===== config.mk =====
export PLATFORM = asap7
export DESIGN_NAME = stopwatch_ctrl_flat
export DESIGN_NICKNAME = d
export VERILOG_FILES = /design/src/rtl/stopwatch_ctrl_if.sv /design/src/rtl/stopwatch_ctrl.sv /design/src/flat_wrapper.sv
export SDC_FILE = /design/constraint.sdc
export NUM_CORES = 1
export LEC_CHECK = 0
export BUFFER_PORTS_ARGS = -buffer_cell BUFx2_ASAP7_75t_R
export CAP_MARGIN = 20
export CORE_ASPECT_RATIO = 0.5
export CORE_MARGIN = 1.5
export CORE_UTILIZATION = 55
export CORNER = BC
export CTS_BUF_LIST = BUFx4_ASAP7_75t_R BUFx8_ASAP7_75t_R BUFx16f_ASAP7_75t_R
export DETAILED_ROUTE_END_ITERATION = 8
export PLACE_DENSITY = 0.78
export SLEW_MARGIN = 15
export SYNTH_ARGS = -nofsm -noshare
export SYNTH_HDL_FRONTEND = slang
export SYNTH_SLANG_ARGS = --single-unit

===== constraint.sdc =====
# times in ps, capacitances in fF
create_clock -name clk -period 260 [get_ports clk]
set_clock_uncertainty 10 [all_clocks]
set_input_delay 39 -clock clk [delete_from_list [all_inputs] [get_ports clk]]
set_output_delay 39 -clock clk [all_outputs]
set_load 0.5 [all_outputs]

===== src/rtl/stopwatch_ctrl_if.sv =====
// Button-side and display-side signals of the stopwatch controller.
// master = button/display logic, slave = stopwatch_ctrl.
interface stopwatch_ctrl_if;
  logic        start_stop;
  logic        lap;
  logic        clear;
  logic [15:0] disp;
  logic        running;
  logic        lap_active;
  logic        rollover;

  modport master (
    output start_stop, lap, clear,
    input  disp, running, lap_active, rollover
  );

  modport slave (
    input  start_stop, lap, clear,
    output disp, running, lap_active, rollover
  );
endinterface


===== src/rtl/stopwatch_ctrl.sv =====
// Start/stop/lap/clear stopwatch: tick prescaler, control FSM, 4-digit BCD chain, lap snapshot.
// Optional macro STOPWATCH_EDGE_DETECT_EN: turns level button inputs into rising-edge events.
//
// state   | meaning
// IDLE    | stopped at zero, waiting for start
// RUN     | counting, display shows live count
// LAP     | counting, display frozen on snapshot
// PAUSE   | stopped, count and prescaler phase held
module stopwatch_ctrl #(
  parameter int unsigned DIV = 5000000
) (
  input  logic           clk,
  input  logic           reset,
  stopwatch_ctrl_if.slave bus
);

  localparam int unsigned PW = $clog2(DIV);
  localparam logic [PW-1:0] PRE_MAX = PW'(DIV - 1);

  typedef enum logic [1:0] {
    S_IDLE  = 2'd0,
    S_RUN   = 2'd1,
    S_LAP   = 2'd2,
    S_PAUSE = 2'd3
  } state_t;

  state_t        state, state_nxt;
  logic [PW-1:0] presc, presc_nxt;
  logic [15:0]   cnt, cnt_nxt;
  logic [15:0]   snap, snap_nxt;
  logic          roll_nxt;
  logic          counting;
  logic          tick;
  logic [4:0]    carry;
  logic          ev_ss, ev_lap, ev_clear;

`ifdef STOPWATCH_EDGE_DETECT_EN
  logic [2:0] btn_cur, btn_prev;

  // Edge registers clear to 0 so a button already held at reset release yields one event.
  always_ff @(posedge clk or posedge reset) begin
    if (reset) begin
      btn_cur  <= '0;
      btn_prev <= '0;
    end else begin
      btn_cur  <= {bus.clear, bus.start_stop, bus.lap};
      btn_prev <= btn_cur;
    end
  end

  assign {ev_clear, ev_ss, ev_lap} = btn_cur & ~btn_prev;
`else
  assign ev_clear = bus.clear;
  assign ev_ss    = bus.start_stop;
  assign ev_lap   = bus.lap;
`endif

  always_comb begin
    state_nxt = state;
    presc_nxt = presc;
    cnt_nxt   = cnt;
    snap_nxt  = snap;
    counting  = (state == S_RUN) || (state == S_LAP);
    tick      = counting && (presc == PRE_MAX);
    carry     = '0;
    carry[0]  = tick;

    if (counting) presc_nxt = tick ? '0 : presc + 1'b1;

    for (int i = 0; i < 4; i++) begin
      carry[i+1] = carry[i] && (cnt[i*4 +: 4] == 4'd9);
      if (carry[i])
        cnt_nxt[i*4 +: 4] = (cnt[i*4 +: 4] == 4'd9) ? 4'd0 : cnt[i*4 +: 4] + 4'd1;
    end
    roll_nxt = carry[4];

    // Highest-priority legal event wins; clear outranks start_stop outranks lap.
    case (state)
      S_IDLE: begin
        if (!ev_clear && ev_ss) state_nxt = S_RUN;
      end
      S_RUN: begin
        if (ev_ss) begin
          state_nxt = S_PAUSE;
        end else if (ev_lap) begin
          state_nxt = S_LAP;
          snap_nxt  = cnt;
        end
      end
      S_LAP: begin
        if (ev_ss)       state_nxt = S_PAUSE;
        else if (ev_lap) state_nxt = S_RUN;
      end
      S_PAUSE: begin
        if (ev_clear) begin
          state_nxt = S_IDLE;
          cnt_nxt   = '0;
          snap_nxt  = '0;
          presc_nxt = '0;
        end else if (ev_ss) begin
          state_nxt = S_RUN;
        end
      end
      default: state_nxt = S_IDLE;
    endcase
  end

  always_ff @(posedge clk or posedge reset) begin
    if (reset) begin
      state          <= S_IDLE;
      presc          <= '0;
      cnt            <= '0;
      snap           <= '0;
      bus.disp       <= '0;
      bus.running    <= 1'b0;
      bus.lap_active <= 1'b0;
      bus.rollover   <= 1'b0;
    end else begin
      state          <= state_nxt;
      presc          <= presc_nxt;
      cnt            <= cnt_nxt;
      snap           <= snap_nxt;
      bus.disp       <= (state_nxt == S_LAP) ? snap_nxt : cnt_nxt;
      bus.running    <= (state_nxt == S_RUN) || (state_nxt == S_LAP);
      bus.lap_active <= (state_nxt == S_LAP);
      bus.rollover   <= roll_nxt;
    end
  end

endmodule


===== src/flat_wrapper.sv =====
// flat-port wrapper written by rule: the top's interface ports become plain ports
module stopwatch_ctrl_flat 
#(
  parameter int unsigned DIV = 5000000
)
  (clk, reset, bus_start_stop, bus_lap, bus_clear, bus_disp, bus_running, bus_lap_active, bus_rollover);
  stopwatch_ctrl_if bus_i ();
  input  logic clk;
  input  logic reset;
  input wire logic [$bits(bus_i.start_stop)-1:0] bus_start_stop;
  input wire logic [$bits(bus_i.lap)-1:0] bus_lap;
  input wire logic [$bits(bus_i.clear)-1:0] bus_clear;
  output wire logic [$bits(bus_i.disp)-1:0] bus_disp;
  output wire logic [$bits(bus_i.running)-1:0] bus_running;
  output wire logic [$bits(bus_i.lap_active)-1:0] bus_lap_active;
  output wire logic [$bits(bus_i.rollover)-1:0] bus_rollover;
  assign bus_i.start_stop = bus_start_stop;
  assign bus_i.lap = bus_lap;
  assign bus_i.clear = bus_clear;
  assign bus_disp = bus_i.disp;
  assign bus_running = bus_i.running;
  assign bus_lap_active = bus_i.lap_active;
  assign bus_rollover = bus_i.rollover;
  stopwatch_ctrl #(.DIV(DIV)) u_core (.clk(clk), .reset(reset), .bus(bus_i));
endmodule

==> results of run 1 <==
-- repair_timing --
item | in CTS | in global routing
gates resized for setup | 0 | 1
setup endpoints to repair | 0 | 9
hold endpoints to repair | 19 | 0
hold buffers | 1 | 0
-- worst max-delay path: cells and delay by family (launching register included) --
family | cells | cell delay (ps)
flip-flops | 1 | 46
XOR/XNOR | 2 | 55
AND/OR/NAND/NOR | 4 | 128
-- routing by layer --
layer / up-vias / routed length (um) / global-route usage [%] / part of all wire, %
M1: 1462 / - / - / -
M3: 237 / 526 / 15.4 / 51
M6: 0 / 0 / 0 / 0
M7: - / 0 / 0 / 0
M4: 30 / 105 / 2.45 / 10
M5: 0 / 21 / 1.63 / 2.0
M2: 2205 / 377 / 16.5 / 37
-- flip-flops by register name, indices dropped and copies added (netlist names) --
name,count
u_core.bus.disp,16
u_core.bus.lap_active,1
u_core.bus.rollover,1
u_core.bus.running,1
u_core.cnt,16
u_core.presc,23
u_core.snap,16
u_core.state,2
-- logic make-up (layout without fill, tap and decap cells) --
| logic type | after synthesis | after routing | synth area share, % |
|---|---|---|---|
| simple gates | 147 | 147 | 24.7 |
| flops | 76 | 76 | 50.0 |
| buf+inv | 63 | 127 | 5.90 |
| xor+xnor | 19 | 19 | 5.32 |
| compound gates | 59 | 59 | 14.0 |
| other cells | 1 | 76 | 0.0760 |
-- Yosys cell counts (all sizes together) --
cell       number
OR3            18
AO221           1
DFFASRHQN      76
AO22            1
AND4            7
BUF            16
OR4            20
AND5            1
OA21            5
OR2            14
OR5             9
TIEHI           1
AO31            5
AND3           26
XOR2            7
OAI22          16
XNOR2          12
AO21            5
NAND2          19
AOI21           2
OAI21           9
AND2           22
NOR3            4
AO32            7
NOR2            7
OA211           5
INV            47
OA31            3
-- cells in the final DEF (no fill, tap or decap), types with 11 or more instances in the layout --
| cell type | count |
|---|---|
| OR4x1 | 18 |
| AND2x2 | 20 |
| OR3x1 | 12 |
| NAND2x1 | 19 |
| AND3x1 | 26 |
| TIEHIx1 | 76 |
| BUFx4 | 12 |
| BUFx3 | 37 |
| OR2x2 | 14 |
| DFFASRHQNx1 | 76 |
| OAI22x1 | 16 |
| XNOR2x2 | 11 |
| INVx1 | 46 |
| BUFx2 | 24 |
-- power by group through the flow --
stage | registers (W) | clock network (W) | logic [W]
3_3_place_gp | 0.000334 | 0 | 0.000392
4_1_cts | 0.000327 | 0.000307 | 0.000396
6_report | 0.000327 | 0.000304 | 0.000397
2_1_floorplan | 0.000344 | 0 | 0.000279
5_1_grt | 0.000329 | 0.000319 | 0.000412
3_5_place_dp | 0.000335 | 0 | 0.000395
-- cell type report --
| class | count | area share [%] |
|---|---|---|
| tie | 76 | 4.87 |
| inverter | 47 | 3.03 |
| sequential | 76 | 42.2 |
| timing repair buffer | 64 | 7.94 |
| tap | 52 | 2.22 |
| clock inverter | 1 | 0.0854 |
| clock buffer | 15 | 2.56 |
| multi-input combinational | 225 | 37.1 |
-- path summary, 6_finish.rpt --
path / start / end / slack, ps / cells after the start
min in group clk: bus_clear / u_core.cnt[15]$_DFF_PP0_ / 24 / 4
max in group asynchronous: reset / u_core.cnt[9]$_DFF_PP0_ / 162 / 4
max reg2reg: u_core.state[0]$_DFF_PP0_ / u_core.presc[22]$_DFF_PP0_ / 7 / 6
min reg2reg: u_core.snap[13]$_DFF_PP0_ / u_core.snap[13]$_DFF_PP0_ / 27 / 1
max: u_core.state[0]$_DFF_PP0_ / u_core.presc[22]$_DFF_PP0_ / 7 / 6
min: reset / u_core.presc[21]$_DFF_PP0_ / 5 / 3
-- through the flow --
stage          instances  instance area (um2)  setup slack [ps]
2_1_floorplan        440                 60.9             -24.7
3_3_place_gp         539                 66.4              6.02
3_5_place_dp         539                 66.4              4.04
4_1_cts              556                 68.3              2.39
5_1_grt              556                 68.3              3.08
6_report             556                 68.3              6.59
==> summary.md, run 1 <==
| Metric | Value |
|---|---|
| Status | `finished, final reports clean` |
| Register area | `28.8 um2` |
| Cell Pwr Density | `15100 nW/um2` |
| Total Wirelength | `1030 um` |
| Synth-to-Final Area Change | `18.6%` |
| Number of vias per cell | `7.08` |
| Clock network power share | `29.5%` |
| Ys Warns | `1` |
| Clk slew on worst S/H paths | `17 ps` |
| H-tree levels | `3` |
| Global route overflow | `0` |
| Crit-path cells | `XNOR2x2, OR5x1, OR4x1, OR5x1, XOR2x2, AND2x4` |
| Initial Util | `56.9%` |
| Yosys top cell area share | `50.0%` |
| Die height | `10.2 um` |
| Critical path class | `reg -> reg` |
| Endpoints failing setup | `0` |
| Syn Std Cell Area | `57.6 um2` |
| Sw Share | `37.9%` |
| Slew HR | `67.6%` |
| GRT Total Usage | `7.40%` |
| Total setup buffers inserted after CTS | `0` |
| Clk Latency, worst-skew pair | `47 ps` |
| Per-cell routed wire length | `1.85 um` |
| Port bufs | `23` |
| Yosys reg bits | `76` |
| Unrepaired setup endpoints after global routing | `no` |
| VDD IR-drop max | `0.00494 V` |
| Crit-path slowest cell | `DFFASRHQNx1` |
| TritonCTS Buffers | `9` |
| Syn Inst Count | `365` |
| Rows | `26` |
| Seq/Total Area, Yosys | `50.0%` |
| Fill cell instance count of the final layout | `533` |
| Router iterations before antenna repair | `3` |
| CP Launch Type | `flop` |
| Slew Limit Fails | `0` |
| CTS tree | `done` |
| Clock sinks | `76` |
| Share of layout cells above drive strength 1 | `31.9%` |
| Minimum clock period | `253 ps` |
| CP max stage delay | `46 ps` |
| Worst endpoint required time | `283 ps` |
| Final Hold Vio Count | `0` |
| Synth area leaders | `DFFASRHQNx1 (50%), OAI22x1 (4.1%), AND3x1 (4.0%)` |
| CTS Buffer Depth | `2` |
| Setup crit end kind | `flop` |
| Most frequent CP cell | `OR5x1` |
| Fmax | `3950 MHz` |
| Remaining routing DRC violations | `0` |
| Final HPWL DP | `769 um` |
| Largest net degree at the start of global routing | `58` |
| CP Max Fanout | `4` |
| Via count | `3934` |
| Number of global-route vias before repair | `3545` |
| Hold WC Path Type | `in -> async` |
| Post-synthesis average cell area | `0.158 um2` |
| Core ar. | `101 um2` |
| Clock root buffer | `BUFx4` |
| WP data arrival | `276 ps` |
| Setup_tns | `0 ps` |
| Layout Utilization | `67.5%` |
| Max Cap Viol | `0` |
| Ant. Diodes | `0` |
| Initial DRC count | `103` |
| Global-route wire length before repair | `1680 um` |
| Multi-input logic area | `25.3 um2` |
| Routed Antenna Nets | `0` |
| Cell variety after synth | `34` |
| Switching pwr | `0.000390 W` |
| Io pins | `24` |
| Internal power | `0.000638 W` |
| Total power | `0.00103 W` |
| Routability Congestion | `0.552` |
| Die ar. | `179 um2` |
| Final nets | `504` |
| Worst-case hold slack | `4.65 ps` |
| Worst slew pin tran | `104 ps` |
| Final period utilization | `97.5%` |
| Largest area contributor in the synthesized netlist | `DFFASRHQNx1` |
| Leakage power | `34.8 nW` |
| Combinational share of power | `38.6%` |
| Sequential share of power | `31.8%` |
| Die Width | `17.5 um` |
Note: power is estimated with default switching activity, not from simulation.
==> run 2: changes to the inputs <==
- CTS_BUF_LIST: BUFx4_ASAP7_75t_R BUFx8_ASAP7_75t_R BUFx16f_ASAP7_75t_R -> BUFx16f_ASAP7_75t_R
==> run 2 against run 1 <==
Against the previous run:
- hold slack about the same
- wire length decreased by 0.78%
- sequential power about the same
- critical path depth unchanged
- critical endpoint unchanged
- largest cell class unchanged
- largest power group is now the clock network
==> summary.md, run 2 (synthesis gave the netlist of run 1 again) <==
| Metric | Value |
|---|---|
| Clk Latency, worst-skew pair | `37 ps` |
| CP top delay family | `simple AND/OR/NAND/NOR gates` |
| Die Width | `17.5 um` |
| Minimum clock period | `252 ps` |
| Top reg by flops | `u_core.presc` |
| H-tree levels | `3` |
| Fin worst setup slack | `7.56 ps` |
| Number of vias per cell | `7.05` |
| Worst R2R Setup Slack | `8 ps` |
| Router iterations before antenna repair | `4` |
| Fill cell instance count of the final layout | `515` |
| Clock sinks | `76` |
| Most frequent CP cell | `OR5x1` |
| Max reg flops | `23` |
| Max Used Layer | `M5` |
| CP Launch Type | `flop` |
| Fmax | `3960 MHz` |
| Status | `finished, final reports clean` |
| Pre-CTS setup slack | `4.04 ps` |
| Final nets | `503` |
| Global-route wire length before repair | `1690 um` |
| Port bufs | `23` |
| CP max stage delay | `44 ps` |
| Hold WC Path Type | `in -> async` |
| WL M2 | `364 um` |
| Register area | `28.8 um2` |
| Setup crit end kind | `flop` |
| Total Wirelength | `1020 um` |
| Rows | `26` |
| Largest net degree at the start of global routing | `58` |
| Critical path class | `reg -> reg` |
| Core ar. | `101 um2` |
| Leakage power | `36.5 nW` |
| Share of layout cells above drive strength 1 | `31.2%` |
| Final Hold Vio Count | `0` |
| Most frequent cells in the layout | `DFFASRHQNx1 (76), TIEHIx1 (76), INVx1 (49)` |
| Routed Antenna Nets | `0` |
| Final period utilization | `97.1%` |
| Worst endpoint required time | `272 ps` |
| Multi-input logic area | `25.3 um2` |
| Number of global-route vias before repair | `3534` |
| Die height | `10.2 um` |
| Per-cell routed wire length | `1.84 um` |
| CTS Buffer Depth | `2` |
| Crit-path slowest cell | `DFFASRHQNx1` |
| Final instance area | `69.7 um2` |
| WP data arrival | `264 ps` |
| TritonCTS Buffers | `9` |
| Setup_tns | `0 ps` |
| Final HPWL DP | `769 um` |
| Routability Congestion | `0.552` |
| Synth-to-Final Area Change | `21.0%` |
| CTS tree | `done` |
| Die ar. | `179 um2` |
| Endpoints failing setup | `0` |
| Crit-path cells | `XNOR2x2, OR5x1, OR4x1, OR5x1, XOR2x2, AND2x4` |
| Unrepaired setup endpoints after global routing | `no` |
| Worst slew pin tran | `109 ps` |
| Slew HR | `65.8%` |
| CP Buf/Inv Count | `0` |
| M4 wire length | `112 um` |
| Cell Pwr Density | `17600 nW/um2` |
| VDD IR-drop max | `0.00669 V` |
| Io pins | `24` |
| Clock root buffer | `BUFx16f` |
| Placement Cell Area | `66.4 um2` |
| Ant. Diodes | `0` |
| Initial DRC count | `82` |
| CP Max Fanout | `4` |
| Max Cap Viol | `0` |
| Initial Util | `56.9%` |
| Total setup buffers inserted after CTS | `0` |
| M3 WL | `526 um` |
| GRT Total Usage | `7.42%` |
| Slew Limit Fails | `0` |
| Clk slew on worst S/H paths | `8 ps` |
| Global route overflow | `0` |
| Via count | `3911` |
| Remaining routing DRC violations | `0` |
==> run 2: cell count changes in the layout (fill, tap and decap cells not counted) <==
cell | previous run | this run
INVx2 | 2 | 5
BUFx16f | 0 | 9
BUFx2 | 24 | 23
INVx1 | 46 | 49
BUFx4 | 12 | 0
BUFx8 | 3 | 0
==> run 2: layout make-up <==
type | instances | area share [%]
Inverter | 47 | 2.97
Clock inverter | 7 | 0.523
Timing Repair Buffer | 63 | 7.68
Sequential cell | 76 | 41.4
Multi-Input combinational cell | 225 | 36.4
Tie cell | 76 | 4.77
Tap cell | 52 | 2.18
Clock buffer | 9 | 4.14
==> run 2: timing repair <==
| item | in CTS | in global routing |
|---|---|---|
| hold buffers | 0 | 0 |
| endpoints found under the setup margin | 0 | 12 |
| gates resized for setup | 0 | 1 |
==> run 2: report_power, final <==
part	total, W	switching, W	internal (W)	leakage, nW
clock	0.000502	0.000181	0.000320	3.11
combinational	0.000396	0.000228	0.000168	25.7
sequential	0.000330	0.0000193	0.000311	7.68
==> run 2: worst paths after layout <==
check / start / endpoint / cells past startpoint
worst max register to register: u_core.state[0]$_DFF_PP0_ / u_core.presc[22]$_DFF_PP0_ / 6
worst min-delay path: reset / u_core.presc[21]$_DFF_PP0_ / 2
max in group asynchronous: reset / u_core.bus.lap_active$_DFF_PP0_ / 3
worst max-delay path: u_core.state[0]$_DFF_PP0_ / u_core.presc[22]$_DFF_PP0_ / 6
min in group clk: u_core.snap[12]$_DFF_PP0_ / u_core.snap[12]$_DFF_PP0_ / 1
worst min register to register: u_core.snap[12]$_DFF_PP0_ / u_core.snap[12]$_DFF_PP0_ / 1
==> run 2: routing by layer <==
metal  vias up  GRT usage [%]
M4          26           2.10
M5           0           1.77
M1        1460              -
M7           -              0
M6           0              0
M2        2176           16.6
M3         249           15.5
==> run 2: stage by stage <==
step	utilization (%)	hold slack, ps	power, W	cells
after global placement	65.6	26.1	0.000727	539
after CTS	68.8	3.43	0.00123	555
after global routing	68.8	3.84	0.00126	555
after detailed placement	65.6	26.5	0.000730	539
final	68.8	4.60	0.00123	555
after floorplan	-	25.4	0.000622	440
==> run 3: changes to the inputs <==
- CORE_UTILIZATION: 55 -> 61
- PLACE_DENSITY: 0.78 -> 0.82
- clock period: 260 -> 290 ps (I/O delays scaled with it)
==> run 3 against run 2 <==
Against the previous run:
- clock-buffer cell count is the same
- core utilization grew 3.8 points
- sequential share of layout area grew 1.5 points
- register-to-register slack gained 14 ps
- cell area shrank 3.4%
- flip-flop and latch count is the same
- critical endpoint unchanged
- sequential power shrank 8.2%
- final cell count shrank 5.2%
- clock power shrank 6.4%
- fmax shrank 5.8%
- non-clock buffer count shrank 27
- wire length shrank 3.8%
==> summary.md, run 3 (synthesis gave the netlist of run 1 again) <==
| Metric | Value |
|---|---|
| Worst slew pin tran | `111 ps` |
| Unrepaired setup endpoints after global routing | `no` |
| Port bufs | `23` |
| Number of global-route vias before repair | `3454` |
| Status | `finished, final reports clean` |
| WL M2 | `362 um` |
| Per-cell routed wire length | `1.87 um` |
| CP top delay family | `simple AND/OR/NAND/NOR gates` |
| Worst R2R Setup Slack | `22 ps` |
| Crit-path slowest cell | `DFFASRHQNx1` |
| Worst R2R End | `u_core.presc[22]$_DFF_PP0_` |
| Clk Latency, worst-skew pair | `37 ps` |
| Core ar. | `92.6 um2` |
| Remaining routing DRC violations | `0` |
| Sequential share of power | `28.0%` |
| Leakage power | `32.9 nW` |
| Max reg flops | `23` |
| CP Launch Type | `flop` |
| Final HPWL DP | `702 um` |
| CP max stage delay | `50 ps` |
| Rows | `25` |
| Worst-case reg-to-reg path depth | `6` |
| Number of vias per cell | `7.21` |
| CP Max Fanout | `5` |
| Worst endpoint required time | `302 ps` |
| Routed Antenna Nets | `0` |
| Die height | `9.87 um` |
| M4 wire length | `101 um` |
| Synth-to-Final Area Change | `16.8%` |
| CTS tree | `done` |
| Most frequent cells in the layout | `DFFASRHQNx1 (76), TIEHIx1 (76), INVx1 (46)` |
| Total setup buffers inserted after CTS | `0` |
| Sw Share | `36.1%` |
| Register area | `28.8 um2` |
| Setup crit end kind | `flop` |
| Clock sinks | `76` |
| WP data arrival | `280 ps` |
| Worst R2R Start | `u_core.presc[1]$_DFF_PP0_` |
| VDD IR-drop max | `0.00554 V` |
| Clock root buffer | `BUFx16f` |
| Final nets | `476` |
| M3 WL | `500 um` |
| Clock network power share | `43.4%` |
| Io pins | `24` |
| Router iterations before antenna repair | `4` |
| Final period utilization | `92.4%` |
| Total power | `0.00108 W` |
| Share of layout cells above drive strength 1 | `27.7%` |
| Crit-path cells | `OR4x1, OR5x1, OR4x1, OR5x1, XOR2x2, AND2x4` |
| Critical path class | `reg -> reg` |
| Global route overflow | `0` |
| Die Width | `16.7 um` |
| CP Buf/Inv Count | `0` |
| TritonCTS Buffers | `9` |
| Slew HR | `65.3%` |
| Max Cap Viol | `0` |
| Multi-input logic area | `25.3 um2` |
| Fill cell instance count of the final layout | `459` |
| H-tree levels | `3` |
| GRT Total Usage | `7.56%` |
| Combinational share of power | `28.6%` |
| Global-route wire length before repair | `1630 um` |
| Die ar. | `165 um2` |
| CTS Hold Buffers Added | `0` |
| Resized Gates After CTS | `0` |
| Largest net degree at the start of global routing | `77` |
| Final Hold Vio Count | `0` |
| Max Used Layer | `M5` |
| Switching pwr | `0.000391 W` |
| Top reg by flops | `u_core.presc` |
| Via count | `3795` |
| Routability Congestion | `0.569` |
| Internal power | `0.000691 W` |
| Placement Cell Area | `63.9 um2` |
| Initial Util | `62.2%` |
| Total Wirelength | `984 um` |
| Endpoints failing setup | `0` |
| Slew Limit Fails | `0` |
| Initial DRC count | `71` |
| Fmax | `3730 MHz` |
| CTS Buffer Depth | `2` |
| Cell Pwr Density | `16100 nW/um2` |
| Setup_tns | `0 ps` |
| Final instance area | `67.3 um2` |
| Clk slew on worst S/H paths | `9 ps` |
| Ant. Diodes | `0` |
| Hold WC Path Type | `in -> async` |
| Minimum clock period | `268 ps` |
-- run 3: power by group through the flow --
stage,combinational (W),sequential [W],clock (W)
after floorplan,0.000250,0.000308,0
after global placement,0.000307,0.000307,0
after detailed placement,0.000310,0.000307,0
after CTS,0.000311,0.000303,0.000472
after global routing,0.000324,0.000305,0.000485
final,0.000310,0.000303,0.000470
-- run 3: worst max-delay path by stage --
stage | startpoint | endpoint | slack (ps) | depth (start not counted)
3_5_place_dp | u_core.presc[1]$_DFF_PP0_ | u_core.presc[22]$_DFF_PP0_ | 27 | 6
4_1_cts | u_core.presc[1]$_DFF_PP0_ | u_core.presc[22]$_DFF_PP0_ | 23 | 6
3_3_place_gp | u_core.state[1]$_DFF_PP0_ | u_core.presc[22]$_DFF_PP0_ | 29 | 6
5_1_grt | u_core.presc[1]$_DFF_PP0_ | u_core.presc[22]$_DFF_PP0_ | 18 | 6
2_1_floorplan | u_core.state[0]$_DFF_PP0_ | u_core.presc[22]$_DFF_PP0_ | 5 | 8
6_report | u_core.presc[1]$_DFF_PP0_ | u_core.presc[22]$_DFF_PP0_ | 22 | 6
-- run 3: per-stage QoR --
stage	setup slack (ps)	hold WS, ps	std cells	utilization (%)
final	21.9	18.3	526	72.7
after global routing	17.7	21.0	526	72.7
after CTS	22.9	24.3	526	72.7
after detailed placement	26.8	26.7	510	69.0
after global placement	29.4	26.4	510	69.0
after floorplan	4.77	25.4	440	-
-- run 3: cell type report --
| class | instances | area share (%) |
|---|---|---|
| clock buffer | 9 | 4.29 |
| clock inverter | 7 | 0.780 |
| multi-input combinational | 225 | 37.6 |
| tap | 50 | 2.17 |
| inverter | 47 | 3.08 |
| sequential | 76 | 42.8 |
| tie | 76 | 4.94 |
| timing repair buffer | 36 | 4.27 |
-- run 3: tightest hold or removal path: cells and delay by family --
kind / cells / cell delay, ps
buffers and inverters: 3 / 47
-- run 3: per-layer routing --
layer,vias to the layer above,global-route usage (%)
M6,0,0
M5,0,1.82
M4,29,2.39
M1,1405,-
M2,2120,17.2
M3,241,15.5
M7,-,0
